This design was run with a modified .lib file in place of the original IHP SG13G2 PDK's. Gate delays, capacitances and power were changed (see the excerpt below), so these are not the results of the original IHP SG13G2. The PDK's .lef, .gds and wire RC files are unchanged.

## src/rtl/mdu_divider.sv

```systemverilog
// Radix-2 restoring divider for DIV/DIVU. Produces LO (quotient) and HI
// (remainder) after WIDTH subtract steps plus one sign-fixup cycle.
module mdu_divider #(
  parameter int unsigned WIDTH = 32
) (
  input  logic             clk,
  input  logic             rst_n,
  input  logic             start,
  input  logic             is_signed,
  input  logic [WIDTH-1:0] dividend,
  input  logic [WIDTH-1:0] divisor,
  input  logic             flush,
  output logic             busy,
  output logic             done,
  output logic [WIDTH-1:0] quotient,
  output logic [WIDTH-1:0] remainder
);

  localparam int unsigned CntW = $clog2(WIDTH);

  typedef enum logic [1:0] {StIdle, StCalc, StFix, StDone} state_e;

  state_e            state_q, state_d;
  logic [WIDTH-1:0]  r_q, r_d;
  logic [WIDTH-1:0]  q_q, q_d;
  logic [WIDTH-1:0]  dvsr_q, dvsr_d;
  logic [CntW-1:0]   cnt_q, cnt_d;
  logic              neg_q_q, neg_q_d;
  logic              neg_r_q, neg_r_d;
  logic [WIDTH-1:0]  quot_q, quot_d;
  logic [WIDTH-1:0]  rem_q, rem_d;

  logic              a_neg, b_neg;
  logic [WIDTH-1:0]  abs_a, abs_b;
  logic [WIDTH:0]    shift_r, trial;

  // Operand magnitudes and the per-step trial subtraction.
  always_comb begin
    a_neg   = is_signed & dividend[WIDTH-1];
    b_neg   = is_signed & divisor[WIDTH-1];
    abs_a   = a_neg ? (~dividend + 1'b1) : dividend;
    abs_b   = b_neg ? (~divisor + 1'b1) : divisor;
    // Partial remainder after shifting in the next dividend bit; the extra
    // bit keeps 2R+1 from overflowing, and trial[WIDTH] is the borrow.
    shift_r = {r_q, q_q[WIDTH-1]};
    trial   = shift_r - {1'b0, dvsr_q};
  end

  // Next-state and datapath update.
  always_comb begin
    state_d = state_q;
    r_d     = r_q;
    q_d     = q_q;
    dvsr_d  = dvsr_q;
    cnt_d   = cnt_q;
    neg_q_d = neg_q_q;
    neg_r_d = neg_r_q;
    quot_d  = quot_q;
    rem_d   = rem_q;

    case (state_q)
      StIdle, StDone: begin
        state_d = StIdle;
        if (start) begin
          if (divisor == '0) begin
            // Divide by zero completes immediately with the raw dividend.
            quot_d  = '1;
            rem_d   = dividend;
            state_d = StDone;
          end else begin
            r_d     = '0;
            q_d     = abs_a;
            dvsr_d  = abs_b;
            neg_q_d = a_neg ^ b_neg;
            neg_r_d = a_neg;
            cnt_d   = CntW'(WIDTH - 1);
            state_d = StCalc;
          end
        end
      end
      StCalc: begin
        if (!trial[WIDTH]) begin
          r_d = trial[WIDTH-1:0];
          q_d = {q_q[WIDTH-2:0], 1'b1};
        end else begin
          r_d = shift_r[WIDTH-1:0];
          q_d = {q_q[WIDTH-2:0], 1'b0};
        end
        if (cnt_q == '0) begin
          state_d = StFix;
        end else begin
          cnt_d = cnt_q - 1'b1;
        end
      end
      StFix: begin
        quot_d  = neg_q_q ? (~q_q + 1'b1) : q_q;
        rem_d   = neg_r_q ? (~r_q + 1'b1) : r_q;
        state_d = StDone;
      end
      default: state_d = StIdle;
    endcase

    // Flush wins over everything and leaves the published result untouched.
    if (flush) begin
      state_d = StIdle;
      r_d     = r_q;
      q_d     = q_q;
      dvsr_d  = dvsr_q;
      cnt_d   = cnt_q;
      neg_q_d = neg_q_q;
      neg_r_d = neg_r_q;
      quot_d  = quot_q;
      rem_d   = rem_q;
    end
  end

  // State and datapath registers.
  always_ff @(posedge clk or negedge rst_n) begin
    if (!rst_n) begin
      state_q <= StIdle;
      r_q     <= '0;
      q_q     <= '0;
      dvsr_q  <= '0;
      cnt_q   <= '0;
      neg_q_q <= 1'b0;
      neg_r_q <= 1'b0;
      quot_q  <= '0;
      rem_q   <= '0;
    end else begin
      state_q <= state_d;
      r_q     <= r_d;
      q_q     <= q_d;
      dvsr_q  <= dvsr_d;
      cnt_q   <= cnt_d;
      neg_q_q <= neg_q_d;
      neg_r_q <= neg_r_d;
      quot_q  <= quot_d;
      rem_q   <= rem_d;
    end
  end

  // Status and result outputs.
  always_comb begin
    busy      = (state_q == StCalc) || (state_q == StFix);
    done      = (state_q == StDone);
    quotient  = quot_q;
    remainder = rem_q;
  end

endmodule
```

## config.mk

```make
export PLATFORM = ihp-sg13g2
export DESIGN_NAME = mdu_divider
export DESIGN_NICKNAME = d
export VERILOG_FILES = /design/src/rtl/mdu_divider.sv
export SDC_FILE = /design/constraint.sdc
export NUM_CORES = 1
export LEC_CHECK = 0
export BUFFER_PORTS_ARGS = -buffer_cell sg13g2_buf_2
export CORE_ASPECT_RATIO = 0.75
export CORE_MARGIN = 20
export CORE_UTILIZATION = 26
export DETAILED_ROUTE_END_ITERATION = 16
export LIB_FILES = /design/modified/sg13g2_stdcell_typ_1p20V_25C.lib
export PLACE_DENSITY = 0.4
export RECOVER_POWER = 25
export SLEW_MARGIN = 0
export SYNTH_ARGS = -nofsm -noshare
export SYNTH_HDL_FRONTEND = slang
export SYNTH_SLANG_ARGS = --single-unit
```

## constraint.sdc

```tcl
create_clock -name clk -period 6.1 [get_ports clk]
set_clock_uncertainty 0.1 [all_clocks]
set_input_delay 0.915 -clock clk [delete_from_list [all_inputs] [get_ports clk]]
set_output_delay 0.915 -clock clk [all_outputs]
set_load 0.01 [all_outputs]
```

## ihp-sg13g2_excerpts/config.mk

```make
# Some lines of ihp-sg13g2/config.mk
# A value set with ?= is a default, which the design's own settings replace.
export DONT_USE_CELLS += \
sg13g2_lgcp_1 \
sg13g2_sighold \
sg13g2_slgcp_1 \
sg13g2_dfrbp_2
export CORE_MARGIN ?= 17.5
export PLACE_DENSITY ?= 0.65
export MIN_ROUTING_LAYER    ?= Metal2
export MAX_ROUTING_LAYER    ?= Metal5
```

## ihp-sg13g2_excerpts/tech.lef

```lef
# Some lines of ihp-sg13g2/lef/sg13g2_tech.lef
LAYER Metal1
  TYPE ROUTING ;
  DIRECTION HORIZONTAL ;
  PITCH 0.42 ;
  WIDTH 0.16 ;
END Metal1
LAYER Metal2
  TYPE ROUTING ;
  DIRECTION VERTICAL ;
  PITCH 0.48 ;
  WIDTH 0.20 ;
END Metal2
LAYER Metal3
  TYPE ROUTING ;
  DIRECTION HORIZONTAL ;
  PITCH 0.42 ;
  WIDTH 0.20 ;
END Metal3
LAYER Metal4
  TYPE ROUTING ;
  DIRECTION VERTICAL ;
  PITCH 0.48 ;
  WIDTH 0.20 ;
END Metal4
LAYER Metal5
  TYPE ROUTING ;
  DIRECTION HORIZONTAL ;
  PITCH 0.42 ;
  WIDTH 0.20 ;
END Metal5
# Some lines of ihp-sg13g2/lef/sg13g2_stdcell.lef
SITE CoreSite
  CLASS CORE ;
  SIZE 0.48 BY 3.78 ;
END CoreSite
```

## ihp-sg13g2_excerpts/setRC.tcl

```tcl
# Some lines of ihp-sg13g2/setRC.tcl
# Resistance in kohm and capacitance in pF, per um of wire. Final timing uses extracted values instead.
set_layer_rc -layer Metal2 -resistance 2.53519E-03 -capacitance 1.69121E-04
set_layer_rc -layer Metal3 -resistance 1.54329E-03 -capacitance 1.82832E-04
set_layer_rc -layer Metal4 -resistance 6.31424E-04 -capacitance 1.66454E-04
set_layer_rc -layer Metal5 -resistance 6.84051E-04 -capacitance 8.57431E-05
set_wire_rc -signal -resistance 2.07259E-03 -capacitance 1.73072E-04
set_wire_rc -clock -resistance 2.48603E-03 -capacitance 1.44812E-04
```

## ihp-sg13g2_excerpts/modified/cells.lib

```liberty
/* modified .lib: these are not the original PDK's values */
/* Excerpt of the modified library that the flow read. Cells: for some kinds of gate, the type with
   the most total area after synthesis of run 1. It also covers part of the worst setup path after
   layout of run 1. Some of that path's arcs have their delay table, with only the index points near
   the path's slews and loads. The other tables are samples, cut to their first index points. Other
   cells, attributes and tables are omitted. */
/* /design/modified/sg13g2_stdcell_typ_1p20V_25C.lib (modified) */
library (sg13g2_stdcell_typ_1p20V_25C) {
  delay_model : table_lookup;
  capacitive_load_unit (1,pf);
  leakage_power_unit : "1pW";
  time_unit : "1ns";
  voltage_unit : "1V";
  nom_voltage : 1.2;
  power_lut_template (POWER_7x7ds1) {
    variable_1 : input_transition_time;
    variable_2 : total_output_net_capacitance;
  }
  lu_table_template (TIMING_DELAY_7x7ds1) {
    variable_1 : input_net_transition;
    variable_2 : total_output_net_capacitance;
  }
  power_lut_template (passive_POWER_7x1ds1) {
    variable_1 : input_transition_time;
  }
  cell (sg13g2_a21oi_1) {
    area : 9.072;
    cell_leakage_power : 70.9757;
    pin (Y) {
      direction : "output";
      function : "!((A1*A2)+B1)";
      timing () {
        related_pin : "A2";
        timing_sense : negative_unate;
        timing_type : combinational;
        cell_fall (TIMING_DELAY_7x7ds1) {
          index_1 ("0.0966, 0.174");
          index_2 ("0.001, 0.0234");
          values ( \
            "0.0609212, 0.14749", \
            "0.076823, 0.174655" \
          );
        }
      }
    }
    pin (A1) {
      direction : "input";
      capacitance : 0.00412907;
    }
    pin (A2) {
      direction : "input";
      capacitance : 0.0041778;
    }
    pin (B1) {
      direction : "input";
      capacitance : 0.00394326;
    }
  }
  cell (sg13g2_and2_1) {
    area : 9.072;
    cell_leakage_power : 75.6855;
    pin (X) {
      direction : "output";
      function : "(A*B)";
    }
    pin (A) {
      direction : "input";
      capacitance : 0.00254256;
    }
    pin (B) {
      direction : "input";
      capacitance : 0.00253612;
    }
  }
  cell (sg13g2_and4_1) {
    area : 14.5152;
    pin (X) {
      direction : "output";
      function : "(A*B*C*D)";
      timing () {
        related_pin : "D";
        timing_sense : positive_unate;
        timing_type : combinational;
        cell_rise (TIMING_DELAY_7x7ds1) {
          index_1 ("0.0966, 0.174, 0.3294");
          index_2 ("0.001, 0.0234, 0.039");
          values ( \
            "0.184381, 0.275933, 0.325873", \
            "0.206962, 0.299664, 0.349592", \
            "0.241678, 0.337362, 0.388167" \
          );
        }
      }
    }
    pin (A) {
      direction : "input";
      capacitance : 0.00236977;
    }
    pin (B) {
      direction : "input";
      capacitance : 0.00249579;
    }
    pin (C) {
      direction : "input";
      capacitance : 0.00249119;
    }
    pin (D) {
      direction : "input";
      capacitance : 0.00249915;
    }
  }
  cell (sg13g2_buf_1) {
    area : 7.2576;
    cell_leakage_power : 109.214;
    pin (X) {
      direction : "output";
      function : "A";
    }
    pin (A) {
      direction : "input";
      capacitance : 0.00255763;
    }
  }
  cell (sg13g2_buf_2) {
    area : 9.072;
    pin (X) {
      direction : "output";
      function : "A";
      timing () {
        related_pin : "A";
        timing_sense : positive_unate;
        timing_type : combinational;
        cell_fall (TIMING_DELAY_7x7ds1) {
          index_1 ("0.0186, 0.0966");
          index_2 ("0.001, 0.0468");
          values ( \
            "0.066542, 0.133599", \
            "0.106088, 0.174562" \
          );
        }
      }
    }
    pin (A) {
      direction : "input";
      capacitance : 0.00295976;
    }
  }
  cell (sg13g2_dfrbpq_1) {
    area : 48.9888;
    cell_leakage_power : 413.518;
    pin (Q) {
      direction : "output";
      function : "IQ";
      timing () {
        related_pin : "CLK";
        timing_sense : non_unate;
        timing_type : rising_edge;
        cell_rise (TIMING_DELAY_7x7ds1) {
          index_1 ("0.0186, 0.0966");
          index_2 ("0.001, 0.0234");
          values ( \
            "0.154749, 0.21934", \
            "0.191944, 0.257105" \
          );
        }
      }
    }
    pin (CLK) {
      direction : "input";
      capacitance : 0.00249271;
      internal_power () {
        rise_power (passive_POWER_7x1ds1) {
          index_1 ("0.0186, 0.0966, 0.174");
          values ( \
            "0.0142504, 0.013752, 0.0137861" \
          );
        }
      }
    }
    pin (D) {
      direction : "input";
      capacitance : 0.00127766;
    }
    pin (RESET_B) {
      direction : "input";
      capacitance : 0.00457799;
    }
    ff (IQ,IQN) {
      clear : "RESET_B'";
      clocked_on : "CLK";
      next_state : "D";
    }
  }
  cell (sg13g2_inv_1) {
    area : 5.4432;
    cell_leakage_power : 60.4831;
    pin (Y) {
      direction : "output";
      function : "!(A)";
      timing () {
        related_pin : "A";
        timing_sense : negative_unate;
        timing_type : combinational;
        cell_rise (TIMING_DELAY_7x7ds1) {
          index_1 ("0.0186, 0.0966");
          index_2 ("0.001, 0.0234");
          values ( \
            "0.0183026, 0.0755582", \
            "0.0354517, 0.113367" \
          );
        }
      }
    }
    pin (A) {
      direction : "input";
      capacitance : 0.00324022;
    }
  }
  cell (sg13g2_mux2_1) {
    area : 18.144;
    cell_leakage_power : 216.778;
    pin (X) {
      direction : "output";
      function : "(!S*A0)+(S*A1)";
      timing () {
        related_pin : "A0";
        timing_sense : positive_unate;
        timing_type : combinational;
        cell_rise (TIMING_DELAY_7x7ds1) {
          index_1 ("0.0186, 0.0966");
          index_2 ("0.001, 0.0234, 0.039");
          values ( \
            "0.0839835, 0.159055, 0.206242", \
            "0.121735, 0.19716, 0.24445" \
          );
        }
      }
    }
    pin (A0) {
      direction : "input";
      capacitance : 0.00372594;
    }
    pin (A1) {
      direction : "input";
      capacitance : 0.00386538;
    }
    pin (S) {
      direction : "input";
      capacitance : 0.00676742;
    }
  }
  cell (sg13g2_nand2_1) {
    area : 7.2576;
    cell_leakage_power : 70.6837;
    pin (Y) {
      direction : "output";
      function : "!(A*B)";
    }
    pin (A) {
      direction : "input";
      capacitance : 0.00256848;
    }
    pin (B) {
      direction : "input";
      capacitance : 0.00265053;
    }
  }
  cell (sg13g2_nand3_1) {
    area : 9.072;
    pin (Y) {
      direction : "output";
      function : "!(A*B*C)";
      timing () {
        related_pin : "C";
        timing_sense : negative_unate;
        timing_type : combinational;
        cell_fall (TIMING_DELAY_7x7ds1) {
          index_1 ("0.0186, 0.0966");
          index_2 ("0.001, 0.0234");
          values ( \
            "0.0668668, 0.22524", \
            "0.0969847, 0.261803" \
          );
        }
      }
    }
    pin (A) {
      direction : "input";
      capacitance : 0.002563;
    }
    pin (B) {
      direction : "input";
      capacitance : 0.00267845;
    }
    pin (C) {
      direction : "input";
      capacitance : 0.00265146;
    }
  }
  cell (sg13g2_nor2_1) {
    area : 7.2576;
    cell_leakage_power : 55.5587;
    pin (Y) {
      direction : "output";
      function : "!(A+B)";
    }
    pin (A) {
      direction : "input";
      capacitance : 0.00273661;
    }
    pin (B) {
      direction : "input";
      capacitance : 0.00262715;
    }
  }
  cell (sg13g2_nor4_2) {
    area : 21.7728;
    pin (Y) {
      direction : "output";
      function : "!(A+B+C+D)";
      timing () {
        related_pin : "A";
        timing_sense : negative_unate;
        timing_type : combinational;
        cell_rise (TIMING_DELAY_7x7ds1) {
          index_1 ("0.0186, 0.0966");
          index_2 ("0.001, 0.0468");
          values ( \
            "0.0733946, 0.254835", \
            "0.0901956, 0.271999" \
          );
        }
      }
    }
    pin (A) {
      direction : "input";
      capacitance : 0.00518299;
    }
    pin (B) {
      direction : "input";
      capacitance : 0.00514544;
    }
    pin (C) {
      direction : "input";
      capacitance : 0.00510485;
    }
    pin (D) {
      direction : "input";
      capacitance : 0.00498057;
    }
  }
  cell (sg13g2_o21ai_1) {
    area : 9.072;
    cell_leakage_power : 116.509;
    pin (Y) {
      direction : "output";
      function : "!((A1+A2)*B1)";
      timing () {
        related_pin : "A1";
        timing_sense : negative_unate;
        timing_type : combinational;
        cell_rise (TIMING_DELAY_7x7ds1) {
          index_1 ("0.0966, 0.174");
          index_2 ("0.001, 0.0234, 0.039");
          values ( \
            "0.0905809, 0.24323, 0.345488", \
            "0.10819, 0.269577, 0.372209" \
          );
        }
      }
      internal_power () {
        related_pin : "B1";
        rise_power (POWER_7x7ds1) {
          index_1 ("0.0186, 0.0966, 0.174");
          index_2 ("0.001, 0.0234");
          values ( \
            "0.00139817, 0.00182217", \
            "0.00127155, 0.00162731", \
            "0.00139397, 0.00150788" \
          );
        }
      }
    }
    pin (A1) {
      direction : "input";
      capacitance : 0.00323669;
    }
    pin (A2) {
      direction : "input";
      capacitance : 0.00320698;
    }
    pin (B1) {
      direction : "input";
      capacitance : 0.00308124;
    }
  }
  cell (sg13g2_or3_1) {
    area : 12.7008;
    cell_leakage_power : 98.7576;
    pin (X) {
      direction : "output";
      function : "(A+B+C)";
    }
    pin (A) {
      direction : "input";
      capacitance : 0.00347627;
    }
    pin (B) {
      direction : "input";
      capacitance : 0.00338702;
    }
    pin (C) {
      direction : "input";
      capacitance : 0.00322013;
    }
  }
  cell (sg13g2_or4_1) {
    area : 14.5152;
    pin (X) {
      direction : "output";
      function : "(A+B+C+D)";
      timing () {
        related_pin : "D";
        timing_sense : positive_unate;
        timing_type : combinational;
        cell_fall (TIMING_DELAY_7x7ds1) {
          index_1 ("0.174, 0.3294");
          index_2 ("0.0234, 0.039");
          values ( \
            "0.214078, 0.24628", \
            "0.244717, 0.27714" \
          );
        }
      }
    }
    pin (A) {
      direction : "input";
      capacitance : 0.00346772;
    }
    pin (B) {
      direction : "input";
      capacitance : 0.00334618;
    }
    pin (C) {
      direction : "input";
      capacitance : 0.00330228;
    }
    pin (D) {
      direction : "input";
      capacitance : 0.00319227;
    }
  }
  cell (sg13g2_xnor2_1) {
    area : 14.5152;
    cell_leakage_power : 231.773;
    pin (Y) {
      direction : "output";
      function : "!(A^B)";
      timing () {
        related_pin : "A";
        timing_sense : non_unate;
        timing_type : combinational;
        cell_rise (TIMING_DELAY_7x7ds1) {
          index_1 ("0.0186, 0.0966");
          index_2 ("0.001, 0.0234, 0.039");
          values ( \
            "0.042429, 0.145404, 0.215551", \
            "0.0639115, 0.170495, 0.240926" \
          );
        }
      }
      internal_power () {
        related_pin : "B";
        rise_power (POWER_7x7ds1) {
          index_1 ("0.0186, 0.0966, 0.174");
          index_2 ("0.001, 0.0234");
          values ( \
            "0.00763647, 0.00760474", \
            "0.00731277, 0.00746412", \
            "0.00731813, 0.0074775" \
          );
        }
      }
    }
    pin (A) {
      direction : "input";
      capacitance : 0.00736454;
    }
    pin (B) {
      direction : "input";
      capacitance : 0.00666569;
    }
  }
}
```

Results with the modified .lib:
[Word-level counts from Yosys, hierarchy flattened]
Index checks and enable logic that the tools add are counted.
Word-level totals
  bits in read-only memories: 0
  word-level logic and storage cells: 70
  memories kept: 0
  bits in registers: 169
  bits in writable memories: 0
  latch bits: 0
  output and inout bits: 66
  input port bits: 69
Operators by class
  multipliers: 0
  divide/modulo/power cells: 0
  reductions and logical operators: 11
  shift operators: 0
  order comparisons: 0
  add/subtract/negate cells: 6
  bitwise operators: 9
  muxes and demuxes: 27
  equality and inequality tests: 8
Operator list (count)
  $mux W32: 13
  $pmux W32 S2: 4
  $add A32 B1 Y32 const B: 4
  $not A32 Y32: 4
  $sub A33 B32 Y33: 1
  $logic_not A32 Y1: 1
  $mux W5: 3
  $reduce_and A4 Y1: 3
  $pmux W5 S2: 1
  $mux W2: 4
  $ne A2 B2 Y1 const B: 4
  $pmux W2 S3: 1
  $logic_not A5 Y1: 1
  $reduce_and A5 Y1: 1
  $sub A5 B1 Y5 const B: 1
  $eq A2 B2 Y1 const B: 2
  $reduce_bool A2 Y1: 2
  $ne A3 B3 Y1 const B: 1
  $and A1 B1 Y1: 2
  $eq A2 B1 Y1 const B: 1
  $logic_not A2 Y1: 1
  $not A1 Y1: 2
  $reduce_or A2 Y1: 1
  $logic_or A1 B1 Y1: 1
  2 further kinds: 2

[Depth between registers and ports, before layout]
Gate-level depths: netlist of run 1.
  word-level depth: 6
  mapped depth: 18

[Worst setup path before layout of run 1]
No wires, ideal clock.
  path kind: input to register
  from: input port divisor[0]
  to: register dvsr_q[0]
  arrival: 2.955 ns
  setup slack: 2.923 ns
  cell stages on the path: 16
  buffers on the path: 3
  cell sequence: nor4_2 and4_1 nand4_1 nor4_2 nand4_1 nor2_2 nand3_1 or4_1 o21ai_1 a21oi_1 o21ai_1 buf_2 nand2b_2 buf_8 buf_16 mux2_1
Between the ends
  cells in the longest elaborated chain, start to end: 3
Ends and longest elaborated chain
  start, declared: RTL line 11  | input logic [WIDTH-1:0] divisor,
  $not A32 Y32 or $logic_not A32 Y1 (tied branches): RTL line 42, 65
  $add A32 B1 Y32 or $not A1 Y1 (tied branches)
  $mux W32 or $reduce_and A4 Y1 (tied branches)
  end signal, assigned: RTL line 133  | dvsr_q <= dvsr_d;
  end, declared: RTL line 26  | logic [WIDTH-1:0] dvsr_q, dvsr_d;
Several ways; a longest one is shown, not always the timed one.
A chain may end at the register's enable or synchronous reset.

[Worst setup path in the final report of run 1]
  from: input port divisor[0]
  to: register r_q[6]
Between the ends
  cells in the longest elaborated chain, start to end: 3
Ends and longest elaborated chain
  $logic_not A32 Y1: RTL line 65  | if (divisor == '0) begin
  $ne A2 B2 Y1 (no source line)
  $reduce_and A4 Y1 (no source line)
  end signal, assigned: RTL line 131  | r_q <= r_d;
  end, declared: RTL line 24  | logic [WIDTH-1:0] r_q, r_d;
Every way passes these cells.

[Use of the excerpt's cells after synthesis of run 1]
Cells by type
  dfrbpq_1: count 169, area 8279.1 um2
  o21ai_1: count 203, area 1841.6 um2
  xnor2_1: count 119, area 1727.3 um2
  nand2_1: count 211, area 1531.4 um2
  nor2_1: count 167, area 1212.0 um2
  a21oi_1: count 114, area 1034.2 um2
  buf_1: count 95, area 689.5 um2
  inv_1: count 85, area 462.7 um2
  or3_1: count 16, area 203.2 um2
  nand3_1: count 18, area 163.3 um2
  and2_1: count 15, area 136.1 um2
  buf_2: count 13, area 117.9 um2
  or4_1: count 8, area 116.1 um2
  mux2_1: count 6, area 108.9 um2
  nor4_2: count 2, area 43.5 um2
  and4_1: count 2, area 29.0 um2
  other types (17): count 294, area 3373.4 um2
  all cells: count 1537, area 21069.3 um2

[Worst setup path after layout of run 1, arc by arc]
Extracted parasitics: loads include the wires, and delays are computed at the effective capacitance, not at the whole load.
Start of the path
  path kind: input to register
  arrival at the input port: 0.9150 ns
Arc by arc
  buf_2: timing arc A->X, transitions fall->fall, input wire delay 0.0000 ns, input transition 0.0001 ns, fanout 5, output load 0.0248 pF, cell delay 0.0916 ns, arrival at the output 1.0066 ns
  nor4_2: timing arc A->Y, transitions fall->rise, input wire delay 0.0002 ns, input transition 0.0537 ns, fanout 3, output load 0.0106 pF, cell delay 0.1190 ns, arrival at the output 1.1259 ns
  and4_1: timing arc D->X, transitions rise->rise, input wire delay 0.0001 ns, input transition 0.0971 ns, fanout 3, output load 0.0124 pF, cell delay 0.2309 ns, arrival at the output 1.3568 ns
  nand4_1: timing arc D->Y, transitions rise->fall, input wire delay 0.0001 ns, input transition 0.0801 ns, fanout 3, output load 0.0146 pF, cell delay 0.2488 ns, arrival at the output 1.6057 ns
  nor4_2: timing arc D->Y, transitions fall->rise, input wire delay 0.0002 ns, input transition 0.2224 ns, fanout 5, output load 0.0239 pF, cell delay 0.1724 ns, arrival at the output 1.7783 ns
  nand4_1: timing arc B->Y, transitions rise->fall, input wire delay 0.0007 ns, input transition 0.1758 ns, fanout 2, output load 0.0109 pF, cell delay 0.2374 ns, arrival at the output 2.0164 ns
  nor2_2: timing arc B->Y, transitions fall->rise, input wire delay 0.0002 ns, input transition 0.1904 ns, fanout 3, output load 0.0133 pF, cell delay 0.0791 ns, arrival at the output 2.0958 ns
  nand3_1: timing arc C->Y, transitions rise->fall, input wire delay 0.0002 ns, input transition 0.0646 ns, fanout 4, output load 0.0173 pF, cell delay 0.2028 ns, arrival at the output 2.2988 ns
  or4_1: timing arc D->X, transitions fall->fall, input wire delay 0.0003 ns, input transition 0.1926 ns, fanout 4, output load 0.0303 pF, cell delay 0.2313 ns, arrival at the output 2.5304 ns
  o21ai_1: timing arc A1->Y, transitions fall->rise, input wire delay 0.0012 ns, input transition 0.0966 ns, fanout 2, output load 0.0094 pF, cell delay 0.1476 ns, arrival at the output 2.6792 ns
  a21oi_1: timing arc A2->Y, transitions rise->fall, input wire delay 0.0001 ns, input transition 0.1207 ns, fanout 1, output load 0.0044 pF, cell delay 0.0794 ns, arrival at the output 2.7587 ns
  o21ai_1: timing arc A2->Y, transitions fall->rise, input wire delay 0.0000 ns, input transition 0.0552 ns, fanout 7, output load 0.0403 pF, cell delay 0.3317 ns, arrival at the output 3.0904 ns
  buf_1: timing arc A->X, transitions rise->rise, input wire delay 0.0006 ns, input transition 0.3959 ns, fanout 8, output load 0.0330 pF, cell delay 0.2608 ns, arrival at the output 3.3518 ns
  buf_1: timing arc A->X, transitions rise->rise, input wire delay 0.0005 ns, input transition 0.1549 ns, fanout 6, output load 0.0242 pF, cell delay 0.1826 ns, arrival at the output 3.5349 ns
  buf_1: timing arc A->X, transitions rise->rise, input wire delay 0.0004 ns, input transition 0.1150 ns, fanout 7, output load 0.0289 pF, cell delay 0.1846 ns, arrival at the output 3.7199 ns
  buf_1: timing arc A->X, transitions rise->rise, input wire delay 0.0005 ns, input transition 0.1349 ns, fanout 7, output load 0.0309 pF, cell delay 0.1966 ns, arrival at the output 3.9171 ns
  buf_1: timing arc A->X, transitions rise->rise, input wire delay 0.0007 ns, input transition 0.1438 ns, fanout 8, output load 0.0321 pF, cell delay 0.2031 ns, arrival at the output 4.1208 ns
  nand2_1: timing arc B->Y, transitions rise->fall, input wire delay 0.0006 ns, input transition 0.1491 ns, fanout 1, output load 0.0037 pF, cell delay 0.0974 ns, arrival at the output 4.2188 ns
  o21ai_1: timing arc B1->Y, transitions fall->rise, input wire delay 0.0000 ns, input transition 0.0796 ns, fanout 1, output load 0.0026 pF, cell delay 0.0489 ns, arrival at the output 4.2678 ns
End of the path
  arrival: 4.2678 ns
  required time: 6.2124 ns
  setup slack: 1.9447 ns

Results with the modified .lib:
==> summary.txt, run 1 <==
Logic synthesis
  • Compound-gate portion of the synthesized area: between 10% and 20%
  • Cell area after synthesis: 21070 sq um
  • Share of synthesized area spent on multiplexers: less than 1%
  • Fraction of the mapped netlist area in simple logic gates: between 20% and 30%
  • Count of synthesis-stage warnings from yosys: 1
  • Parity-gate share of the synthesized area counting xor and xnor cells: 12.47%
  • Top-area cell type share of the netlist area: about 39%
  • Main combinational cell family by area after synthesis: simple AND/OR/NAND/NOR gates
  • Register bit total from synthesis: 169
  • Cell type with the largest total area after synthesis: dfrbpq_1
  • Synthesized area per cell: 13.71 sq um
  • Portion of the post-synthesis area used by sequential elements: 39.29%
  • Syn nets: 1606
  • Synth area leaders: dfrbpq_1 (39%), o21ai_1 (8.7%), xnor2_1 (8.2%), nand2_1 (7.3%), nor2_1 (5.8%)
  • Post-synthesis cell type count: 33
  • Number of cells produced by synthesis: about 1500

Routing
  • Number of vias per cell: approximately 6.1
  • Number of detailed-route iterations in the first pass: 4
  • Remaining design rule violation count: 0
  • Routed len/inst: approximately 29 um
  • DRT iter0 DRCs: roughly 540
  • Routed WL: just over 50000 um
  • Number of antenna-violating nets in the routed design: 0
  • Via count: 10521

Global routing
  • Global-route wire length before repair: 76850 um
  • Vias in the first global route: 10981
  • Overall global routing resource usage: 6.256%
  • GR Overflow Total: 0
  • Number of antenna violations at the first check in global routing: 0
  • Maximum number of pins on one net before global-route repair: 17

Outcome
  • Status: complete, but fails checks
  • Violated checks: max-fanout violations

Timing
  • Crit share post-route: 68.12%
  • Maximum clock frequency: around 240 MHz
  • Measured slew at the worst slew-check pin: 0.7261 ns
  • Final setup violation count: 0
  • Relative slew slack: 71.04%
  • Count of final max-slew check failures: 0
  • Worst Setup Slack, final: roughly 2 ns
  • Hold violation count in the final report: 0
  • Setup TNS: 0 ns
  • Fin crit period: 4.155 ns
  • Unrepaired setup endpoints after global routing: no
  • Fin Hold WS: 0.1770 ns
  • Number of max-fanout violations in the final report: 1

Floorplanning
  • Die footprint: between 100000 and 150000 sq um
  • Well tap count: 0
  • Die Ht: roughly 290 um
  • Count of standard-cell rows: 64
  • Core Box Area: approximately 79000 sq um
  • Horizontal die dimension: ~370 um
  • Initial core utilization: between 20% and 30%
  • I/O pin count: roughly 140

Job
  • Max Cap Violations: 0

Worst setup path
  • Critical Path RT: roughly 6.2 ns
  • Critical-path maximum fanout: 8
  • Arrival @ worst endpoint: approximately 4.3 ns
  • Logic depth of the worst register-to-register path: 18
  • Category of the most critical setup path: in -> reg
  • Nature of the critical path endpoint: flop
  • Setup crit start kind: input port

Placed design
  • Port Buffer Count: around 130
  • Final GP Congestion: between 0.4 and 0.5
  • DP HPWL: between 40000 and 50000 um
  • DP Worst Slack: 1.525 ns

Clock tree
  • Post-CTS Setup Repair Bufs: 0
  • Clock slew at the register clock pins of the worst setup and hold paths: roughly 0.020 ns
  • Number of hold-repair buffers added at the cts stage: 0
  • Clock buffers created by TritonCTS: 49
  • Clock latency on the worst-skew pair: 0.34 ns
  • Root cell of the clock tree: buf_16
  • Quantity of gates resized following cts: 0
  • Clock tree buffer depth: 3
  • Num Clock Sinks: about 170
  • TritonCTS clock tree: built
  • H-tree depth: 5

Final layout
  • Most used cells in the layout excluding fill and tap cells: nand2_1 (211), o21ai_1 (203), buf_1 (177)
  • Most frequent standard cell in the layout excluding fill and tap cells: nand2_1
  • Share of final-layout standard cells stronger than drive strength 1: 8.453%
  • Total number of nets in the final design: 1801
  • Antenna fix cells: 0
  • Area Growth Syn to Fin: 15.72%
  • Filler cells: ~5400

Min path
  • Cell depth of the worst min-delay path: 2
  • Path category of the worst min-delay check: reg -> reg

Power and ir drop
  • Cell leakage power: 2292 nW
  • Worst supply voltage drop on vdd: 6910 uV
  • Power density normalized to cell area: 232.7 nW/um^2
==> state kept, by name, indices dropped and copies added (netlist names) <==
signal	count
neg_r_q	1
remainder	32
cnt_q	5
r_q	32
quotient	32
state_q	2
dvsr_q	32
q_q	32
neg_q_q	1
==> stage by stage <==
stage               util, %  total power [mW]  cell area (sq um)  instances
finish                30.70             5.675              24380       1739
global route          30.70             6.009              24380       1739
CTS                   30.79             5.749              24460       1739
detailed placement    27.91             4.368              22170       1681
global placement      27.91             4.375              22170       1681
floorplan                 -             3.877              21070       1537
==> path summary, 6_finish.rpt <==
check | start | endpoint | slack [ns]
max | divisor[0] | r_q[6] | 1.94
min | quotient[18] | quotient[18] | 0.18
max reg2reg | q_q[31] | r_q[4] | 3.00
min reg2reg | quotient[18] | quotient[18] | 0.18
max in group asynchronous | rst_n | remainder[7] | 3.70
min in group asynchronous | rst_n | q_q[31] | 0.89
==> synthesized netlist by cell type <==
| cell type | count |
|---|---|
| nor4_1 | 18 |
| nand3b_1 | 3 |
| xor2_1 | 62 |
| xnor2_1 | 119 |
| dfrbpq_1 | 169 |
| nor3_1 | 34 |
| nand2b_2 | 1 |
| nand3_1 | 18 |
| and4_1 | 2 |
| and2_1 | 15 |
| a22oi_1 | 36 |
| buf_1 | 95 |
| a21oi_1 | 114 |
| or2_1 | 22 |
| nor2_2 | 1 |
| or3_1 | 16 |
| nand2b_1 | 47 |
| nand2_1 | 211 |
| nand4_1 | 5 |
| nor2b_1 | 34 |
| buf_16 | 1 |
| buf_4 | 2 |
| a21o_1 | 6 |
| nor4_2 | 2 |
| a221oi_1 | 11 |
| nor2_1 | 167 |
| and3_1 | 4 |
| or4_1 | 8 |
| o21ai_1 | 203 |
| inv_1 | 85 |
| buf_2 | 13 |
| mux2_1 | 6 |
| buf_8 | 7 |
==> worst max-delay path, cell delays in order <==
cell	delay, ns
buf_2	0.09
nor4_2	0.12
and4_1	0.23
nand4_1	0.25
nor4_2	0.17
nand4_1	0.24
nor2_2	0.08
nand3_1	0.20
or4_1	0.23
o21ai_1	0.15
a21oi_1	0.08
o21ai_1	0.33
buf_1	0.26
buf_1	0.18
buf_1	0.18
buf_1	0.20
buf_1	0.20
nand2_1	0.10
o21ai_1	0.05
==> final cells by class <==
type | instances | area (sq um) | share of cell area [%]
clock buffer | 58 | 2288 | 9.383
inverter | 85 | 462.7 | 1.897
timing repair buffer | 262 | 2072 | 8.498
sequential | 169 | 8279 | 33.95
multi-input combinational | 1165 | 11280 | 46.27
==> layer usage <==
metal / wire length, um / vias to the layer above / global-route usage (%)
Metal1: - / 5597 / -
Metal3: 22460 / 101 / 10.27
Metal4: 727 / 2 / 0.004053
Metal5: 2 / - / 0
Metal2: 27320 / 4821 / 15.28
==> logic make-up (layout without fill, tap and decap cells) <==
logic type,after synthesis,count (layout)
buffers and inverters,203,405
flip-flops,169,169
multiplexers,6,6
AND/OR/NAND/NOR,608,608
XOR/XNOR,181,181
AO/OA/AOI/OAI,370,370
==> power by group <==
part	switching [mW]	total, mW	internal [mW]
logic	0.917	1.52	0.598
registers	0.262	2.80	2.54
clock network	0.469	1.36	0.885
No activity file was read; power rests on OpenSTA's default activity.
==> inputs of run 2 (changes only) <==
- PLACE_DENSITY: 0.4 -> 0.42
- clock period: 6.1 -> 3.8 ns (I/O delays scaled with it)
Results with the modified .lib:
==> run 2 against run 1 <==
Largest cell class unchanged. Global-route usage is 0.086 points lower. Highest routed layer is now Metal4. Combinational power rose by 62%. Count of clock-buffer cells in the layout unchanged. Wire length fell by 0.76%. The flow still finishes with violations (max-fanout violations). Sequential power rose by 61%. Critical path depth decreased by 1. Sequential cell count unchanged.
==> summary.txt, run 2 (same netlist as run 1, synthesis figures left out) <==
Final layout
  • Cell area after layout: about 25000 sq um
  • Share of final-layout standard cells stronger than drive strength 1: between 10% and 20%
  • Most frequent standard cell in the layout excluding fill and tap cells: nand2_1
  • Area Growth Syn to Fin: 16.62%
  • Most used cells in the layout excluding fill and tap cells: nand2_1 (211), o21ai_1 (203), dfrbpq_1 (169)
  • Total area of sequential cells: about 8300 sq um
  • Filler cells: approximately 5400
  • Total number of nets in the final design: approximately 1800
  • Antenna fix cells: 0
  • Area of the multi-input gates: between 10000 and 15000 sq um

Timing
  • Relative slew slack: 82.32%
  • Final setup violation count: 0
  • Hold violation count in the final report: 0
  • Crit share post-route: ~85%
  • Fin crit period: approximately 3.2 ns
  • Number of max-fanout violations in the final report: 1
  • Setup TNS: 0 ns
  • Maximum clock frequency: slightly above 300 MHz
  • Unrepaired setup endpoints after global routing: no
  • Worst Setup Slack, final: around 0.57 ns
  • Measured slew at the worst slew-check pin: 0.4433 ns
  • Count of final max-slew check failures: 0

Placed design
  • Final GP Congestion: just under 0.5
  • Port Buffer Count: roughly 130
  • DP Worst Slack: roughly 0.17 ns
  • Cell Area, Placed: about 22000 sq um
  • DP HPWL: 40600 um

Clock tree
  • Root cell of the clock tree: buf_16
  • Number of hold-repair buffers added at the cts stage: 0
  • Quantity of gates resized following cts: 0
  • Clock slew at the register clock pins of the worst setup and hold paths: ~0.020 ns
  • Num Clock Sinks: roughly 170
  • TritonCTS clock tree: built
  • Post-CTS Setup Repair Bufs: 0
  • Clock latency on the worst-skew pair: 0.34 ns
  • Clock buffers created by TritonCTS: between 40 and 50
  • H-tree depth: 5
  • Clock tree buffer depth: 3

Worst setup path
  • Top cell family by delay on the critical path: simple AND/OR/NAND/NOR gates
  • Critical Path RT: between 3 and 4 ns
  • Slowest CP cell: nand4_1
  • Category of the most critical setup path: in -> reg
  • Origin of the critical flop-to-flop path: r_q[5]
  • Arrival @ worst endpoint: ~3.3 ns
  • Number of buffers and inverters on the critical path: 5
  • Nature of the critical path endpoint: flop
  • Critical-path maximum fanout: 8
  • Largest stage delay on the critical path: about 0.25 ns
  • Setup crit start kind: input port
  • Start point of the critical path: divisor[1]
  • Ordered cell list for the critical path: buf_2, nor4_2, and4_1, nand4_1, nor4_2, nand4_1, nor2_2, nand3_1, or4_1, o21ai_1, a21oi_1, o21ai_1, buf_1, buf_2, buf_2, buf_1, nand2_1, o21ai_1

Global routing
  • Vias in the first global route: 10835
  • Number of antenna violations at the first check in global routing: 0
  • GR Overflow Total: 0
  • Overall global routing resource usage: ~6%
  • Global-route wire length before repair: 76090 um
  • Maximum number of pins on one net before global-route repair: 17

Routing
  • Number of vias per cell: 5.997
  • Metal3 Routed Length: between 20000 and 25000 um
  • Routed len/inst: approximately 29 um
  • DRT iter0 DRCs: 470
  • Routed WL: ~50000 um
  • Number of detailed-route iterations in the first pass: 5
  • Remaining design rule violation count: 0
  • Sum of routed wire segments on Metal2: approximately 27000 um
  • Number of antenna-violating nets in the routed design: 0
  • Via count: around 11000
  • Sum of Metal4 wire segment lengths after detailed routing: roughly 420 um

Power and ir drop
  • Fraction of power consumed by sequential logic: 49.3%
  • Internal portion of total power: roughly 6.5 mW
  • Cell leakage power: roughly 2300 nW
  • Clock network fraction of design power: 23.8%
  • Fraction of power spent switching nets: between 20% and 30%
  • Psw: around 2.7 mW
  • Worst supply voltage drop on vdd: between 6000 and 7000 uV
  • Power density normalized to cell area: 371.8 nW/um^2
  • Combinational share of power: around 27%
  • Total power consumption of the routed design: around 9.1 mW

Job
  • Max Cap Violations: 0

Floorplanning
  • Core Box Area: 79430 sq um
  • I/O pin count: 135
  • Die Ht: about 290 um
  • Initial core utilization: between 20% and 30%
  • Die footprint: ~110000 sq um
  • Count of standard-cell rows: 64
  • Horizontal die dimension: ~370 um
  • Well tap count: 0

Min path
  • Worst min-delay path startpoint: quotient[13]
  • Path category of the worst min-delay check: reg -> reg

Outcome
  • Status: complete, but fails checks
  • Violated checks: max-fanout violations
run 2: cell count changes in the layout (fill, tap and decap cells not counted), sizes merged:
cell  before  now
buf      320  334
run 2: layout make-up:
| type | instances | share of cell area (%) |
|---|---|---|
| multi-input cells | 1165 | 45.91 |
| repair buffers | 276 | 9.200 |
| inverters | 85 | 1.883 |
| clock buffers | 58 | 9.311 |
| flip-flops and latches | 169 | 33.69 |
run 2: power by group through the flow:
stage / combinational, mW / clock [mW] / sequential [mW]
finish: 2.46 / 2.17 / 4.50
global route: 2.79 / 2.29 / 4.58
CTS: 2.50 / 2.20 / 4.52
detailed placement: 2.48 / 0 / 4.54
global placement: 2.49 / 0 / 4.54
floorplan: 1.89 / 0 / 4.34
run 2: path summary, 6_finish.rpt:
check,depth (start not counted),slack (ns),to
setup / recovery,18,0.57,q_q[4]
hold / removal,2,0.18,quotient[13]
setup reg to reg,16,0.92,r_q[9]
hold reg to reg,2,0.18,quotient[13]
max in group asynchronous,5,2.08,quotient[10]
min in group asynchronous,1,0.64,r_q[30]
run 2: worst reg2reg max path, stage by stage (launching register included):
cell      delay [ns]
dfrbpq_1        0.28
nand2b_1        0.19
nand4_1         0.13
a21oi_1         0.13
and3_1          0.17
a21oi_1         0.12
a21oi_1         0.15
or4_1           0.16
a21oi_1         0.10
o21ai_1         0.15
a22oi_1         0.09
nor3_1          0.36
buf_2           0.23
buf_1           0.18
nor2_1          0.06
xnor2_1         0.07
o21ai_1         0.08
run 2: layer usage:
metal / part of all wire (%) / up-vias / track usage, %
Metal1: - / 5636 / -
Metal5: 0 / - / 0
Metal2: 54 / 4808 / 14.94
Metal4: 0.83 / 0 / 0
Metal3: 45 / 69 / 10.24
run 2: stage by stage:
stage | instances | hold WS [ns] | utilization, %
after floorplan | 1537 | 0.1614 | -
after global placement | 1695 | 0.1728 | 28.08
after detailed placement | 1695 | 0.1738 | 28.08
after CTS | 1753 | 0.1807 | 30.96
after global routing | 1753 | 0.1855 | 30.94
final | 1753 | 0.1799 | 30.94
==> inputs of run 3 (changes only) <==
- ABC_AREA: not set -> 1
- PLACE_DENSITY: 0.42 -> 0.4
- clock period: 3.8 -> 3 ns (I/O delays scaled with it)
Results with the modified .lib:
==> run 3 against run 2 <==
The run still ends with max-fanout violations unresolved. First-iteration DRC count down 11%. Total power up 47%. Critical endpoint is now r_q[27]. Via count up 9.1%. Wire length up 6.4%. Die area up 3.8%. Cell count up 15%. Global-route usage up 0.22 points. Sequential cell count unchanged. Final area up 5.0%. Largest cell class unchanged. Sequential share of layout area down 1.6 points.
==> summary.txt, run 3 <==
Timing
  • Crit share post-route: between 80% and 90%
  • Fin crit period: between 2 and 3 ns
  • Relative slew slack: 86.55%
  • Maximum clock frequency: between 300 and 400 MHz
  • Setup TNS: 0 ns
  • Fin Hold WS: 0.1712 ns
  • Measured slew at the worst slew-check pin: between 0.3 and 0.4 ns
  • Final setup violation count: 0
  • Unrepaired setup endpoints after global routing: no
  • Worst Setup Slack, final: roughly 0.34 ns
  • Number of max-fanout violations in the final report: 1
  • Count of final max-slew check failures: 0
  • Hold violation count in the final report: 0

Power and ir drop
  • Total power consumption of the routed design: 13.40 mW
  • Power density normalized to cell area: slightly above 500 nW/um^2
  • Worst supply voltage drop on vdd: 5749 uV
  • Cell leakage power: roughly 2300 nW

Clock tree
  • Num Clock Sinks: ~170
  • Clock tree buffer depth: 3
  • Clock buffers created by TritonCTS: 49
  • TritonCTS clock tree: built
  • Post-CTS Setup Repair Bufs: 0
  • Number of hold-repair buffers added at the cts stage: 0
  • Clock latency on the worst-skew pair: between 0.3 and 0.4 ns
  • Clock slew at the register clock pins of the worst setup and hold paths: 0.02 ns
  • H-tree depth: 5
  • Root cell of the clock tree: buf_16

Routing
  • Number of antenna-violating nets in the routed design: 0
  • Number of vias per cell: 5.711
  • Routed WL: 53350 um
  • Number of detailed-route iterations in the first pass: 5
  • Via count: roughly 11000
  • DRT iter0 DRCs: about 420
  • Routed len/inst: 26.57 um
  • Remaining design rule violation count: 0

Worst setup path
  • Nature of the critical path endpoint: flop
  • Setup crit start kind: flop
  • Internal reg-to-reg setup slack: about 0.34 ns
  • Arrival @ worst endpoint: 2.79 ns
  • Logic depth of the worst register-to-register path: 38
  • RR Endpoint: r_q[27]
  • Critical Path RT: around 3.1 ns
  • Origin of the critical flop-to-flop path: r_q[0]
  • Slowest CP cell: dfrbpq_1
  • Largest stage delay on the critical path: around 0.22 ns
  • Critical-path maximum fanout: 8
  • Crit-path most repeated cell: nor2b_1
  • Category of the most critical setup path: reg -> reg

Min path
  • End point of the worst hold path: remainder[6]
  • Worst min-delay path startpoint: remainder[6]
  • Cell depth of the worst min-delay path: 2
  • Path category of the worst min-delay check: reg -> reg

Logic synthesis
  • Register bit total from synthesis: roughly 170
  • Commonest cells post-synth: nor2_1 (423), a21oi_1 (287), nor3_1 (252), inv_1 (221), dfrbpq_1 (169)
  • Synth Flop Type: dfrbpq_1
  • Count of synthesis-stage warnings from yosys: 1
  • Number of cells produced by synthesis: roughly 1700
  • Cell type with the largest total area after synthesis: dfrbpq_1
  • Most frequent cell after synthesis: nor2_1
  • Synthesized area per cell: between 10 and 15 sq um
  • Portion of the post-synthesis area used by sequential elements: 37.67%
  • Top-area cell type share of the netlist area: ~38%
  • Cell area after synthesis: 21980 sq um
  • Syn nets: 1809
  • Post-synthesis cell type count: 32
  • Synth area leaders: dfrbpq_1 (38%), nor2_1 (14%), a21oi_1 (12%), nor3_1 (10%), inv_1 (5.5%)

Global routing
  • Maximum number of pins on one net before global-route repair: 17
  • Overall global routing resource usage: between 6 and 7%
  • Vias in the first global route: approximately 12000
  • Number of antenna violations at the first check in global routing: 0
  • GR Overflow Total: 0
  • Global-route wire length before repair: a little over 80000 um

Placed design
  • Final GP Congestion: around 0.49
  • Port Buffer Count: around 130
  • DP Worst Slack: -0.02980 ns
  • DP HPWL: 43970 um

Outcome
  • Status: complete, but fails checks
  • Violated checks: max-fanout violations

Final layout
  • Most used cells in the layout excluding fill and tap cells: nor2_1 (423), a21oi_1 (287), nor3_1 (252)
  • Total number of nets in the final design: ~2100
  • Filler cells: ~5700
  • Share of final-layout standard cells stronger than drive strength 1: 14.89%
  • End-of-flow core utilization: between 30% and 40%
  • Area Growth Syn to Fin: 17.45%
  • Most frequent standard cell in the layout excluding fill and tap cells: nor2_1
  • Antenna fix cells: 0

Floorplanning
  • Initial core utilization: approximately a quarter
  • Count of standard-cell rows: 65
  • Well tap count: 0
  • Die footprint: between 100000 and 150000 sq um
  • Horizontal die dimension: between 300 and 400 um
  • Core Box Area: around 80000 sq um
  • I/O pin count: roughly 140
  • Die Ht: roughly 300 um

Job
  • Max Cap Violations: 0
==> run 3: cell families after synthesis <==
logic type / Yosys count / share of synthesized area (%)
xor gates and xnor gates: 71 / 4.690
AOI/OAI and AO/OA: 296 / 12.31
DFF: 169 / 37.67
muxes: 1 / 0.08256
buffers and inverters: 317 / 10.47
and+or+nand+nor: 886 / 34.78
==> run 3: area by class of cell <==
type	count	area, sq um	share of cell area (%)
multi-input combinational	1254	11400	44.15
sequential	169	8279	32.08
timing repair buffer	300	2596	10.06
clock buffer	58	2288	8.864
inverter	227	1252	4.850
==> run 3: report_power, final <==
part           total (mW)  internal (mW)  switching, mW
combinational        4.15           1.60           2.55
sequential           6.49           5.78          0.702
clock                2.76           1.80          0.961
total                13.4           9.18           4.22
==> run 3: how the worst max path moves through the flow <==
stage                              end  cells past startpoint        from
after detailed placement       r_q[17]                     31  divisor[0]
final                          r_q[27]                     38      r_q[0]
after global routing           r_q[27]                     38      r_q[0]
after CTS                      r_q[17]                     38      r_q[0]
after global placement    remainder[8]                     29  divisor[0]
after floorplan                q_q[26]                     29  divisor[0]
==> run 3: per-layer routing <==
metal | routed length (um) | GRT usage, % | vias up
Metal5 | 0 | 0 | -
Metal4 | 375 | 0 | 0
Metal3 | 24660 | 10.94 | 69
Metal2 | 28310 | 15.01 | 5109
Metal1 | - | - | 6289
==> run 3: through the flow <==
step	std cells	area (sq um)
finish	2008	25810
global route	2008	25810
CTS	2008	25790
detailed placement	1950	23510
global placement	1949	23500
floorplan	1740	21980
==> run 3: worst max-delay path, delay by kind of cell (launching register included) <==
kind | cells | cell delay [ns]
buffers and inverters | 3 | 0.42
AND/OR/NAND/NOR | 35 | 1.80
flip-flops | 1 | 0.22
==> run 3: timing repair <==
action                                 CTS  global route
setup endpoints to repair                0            21
gates resized for setup                  0             7
endpoints found under the hold margin    0             0
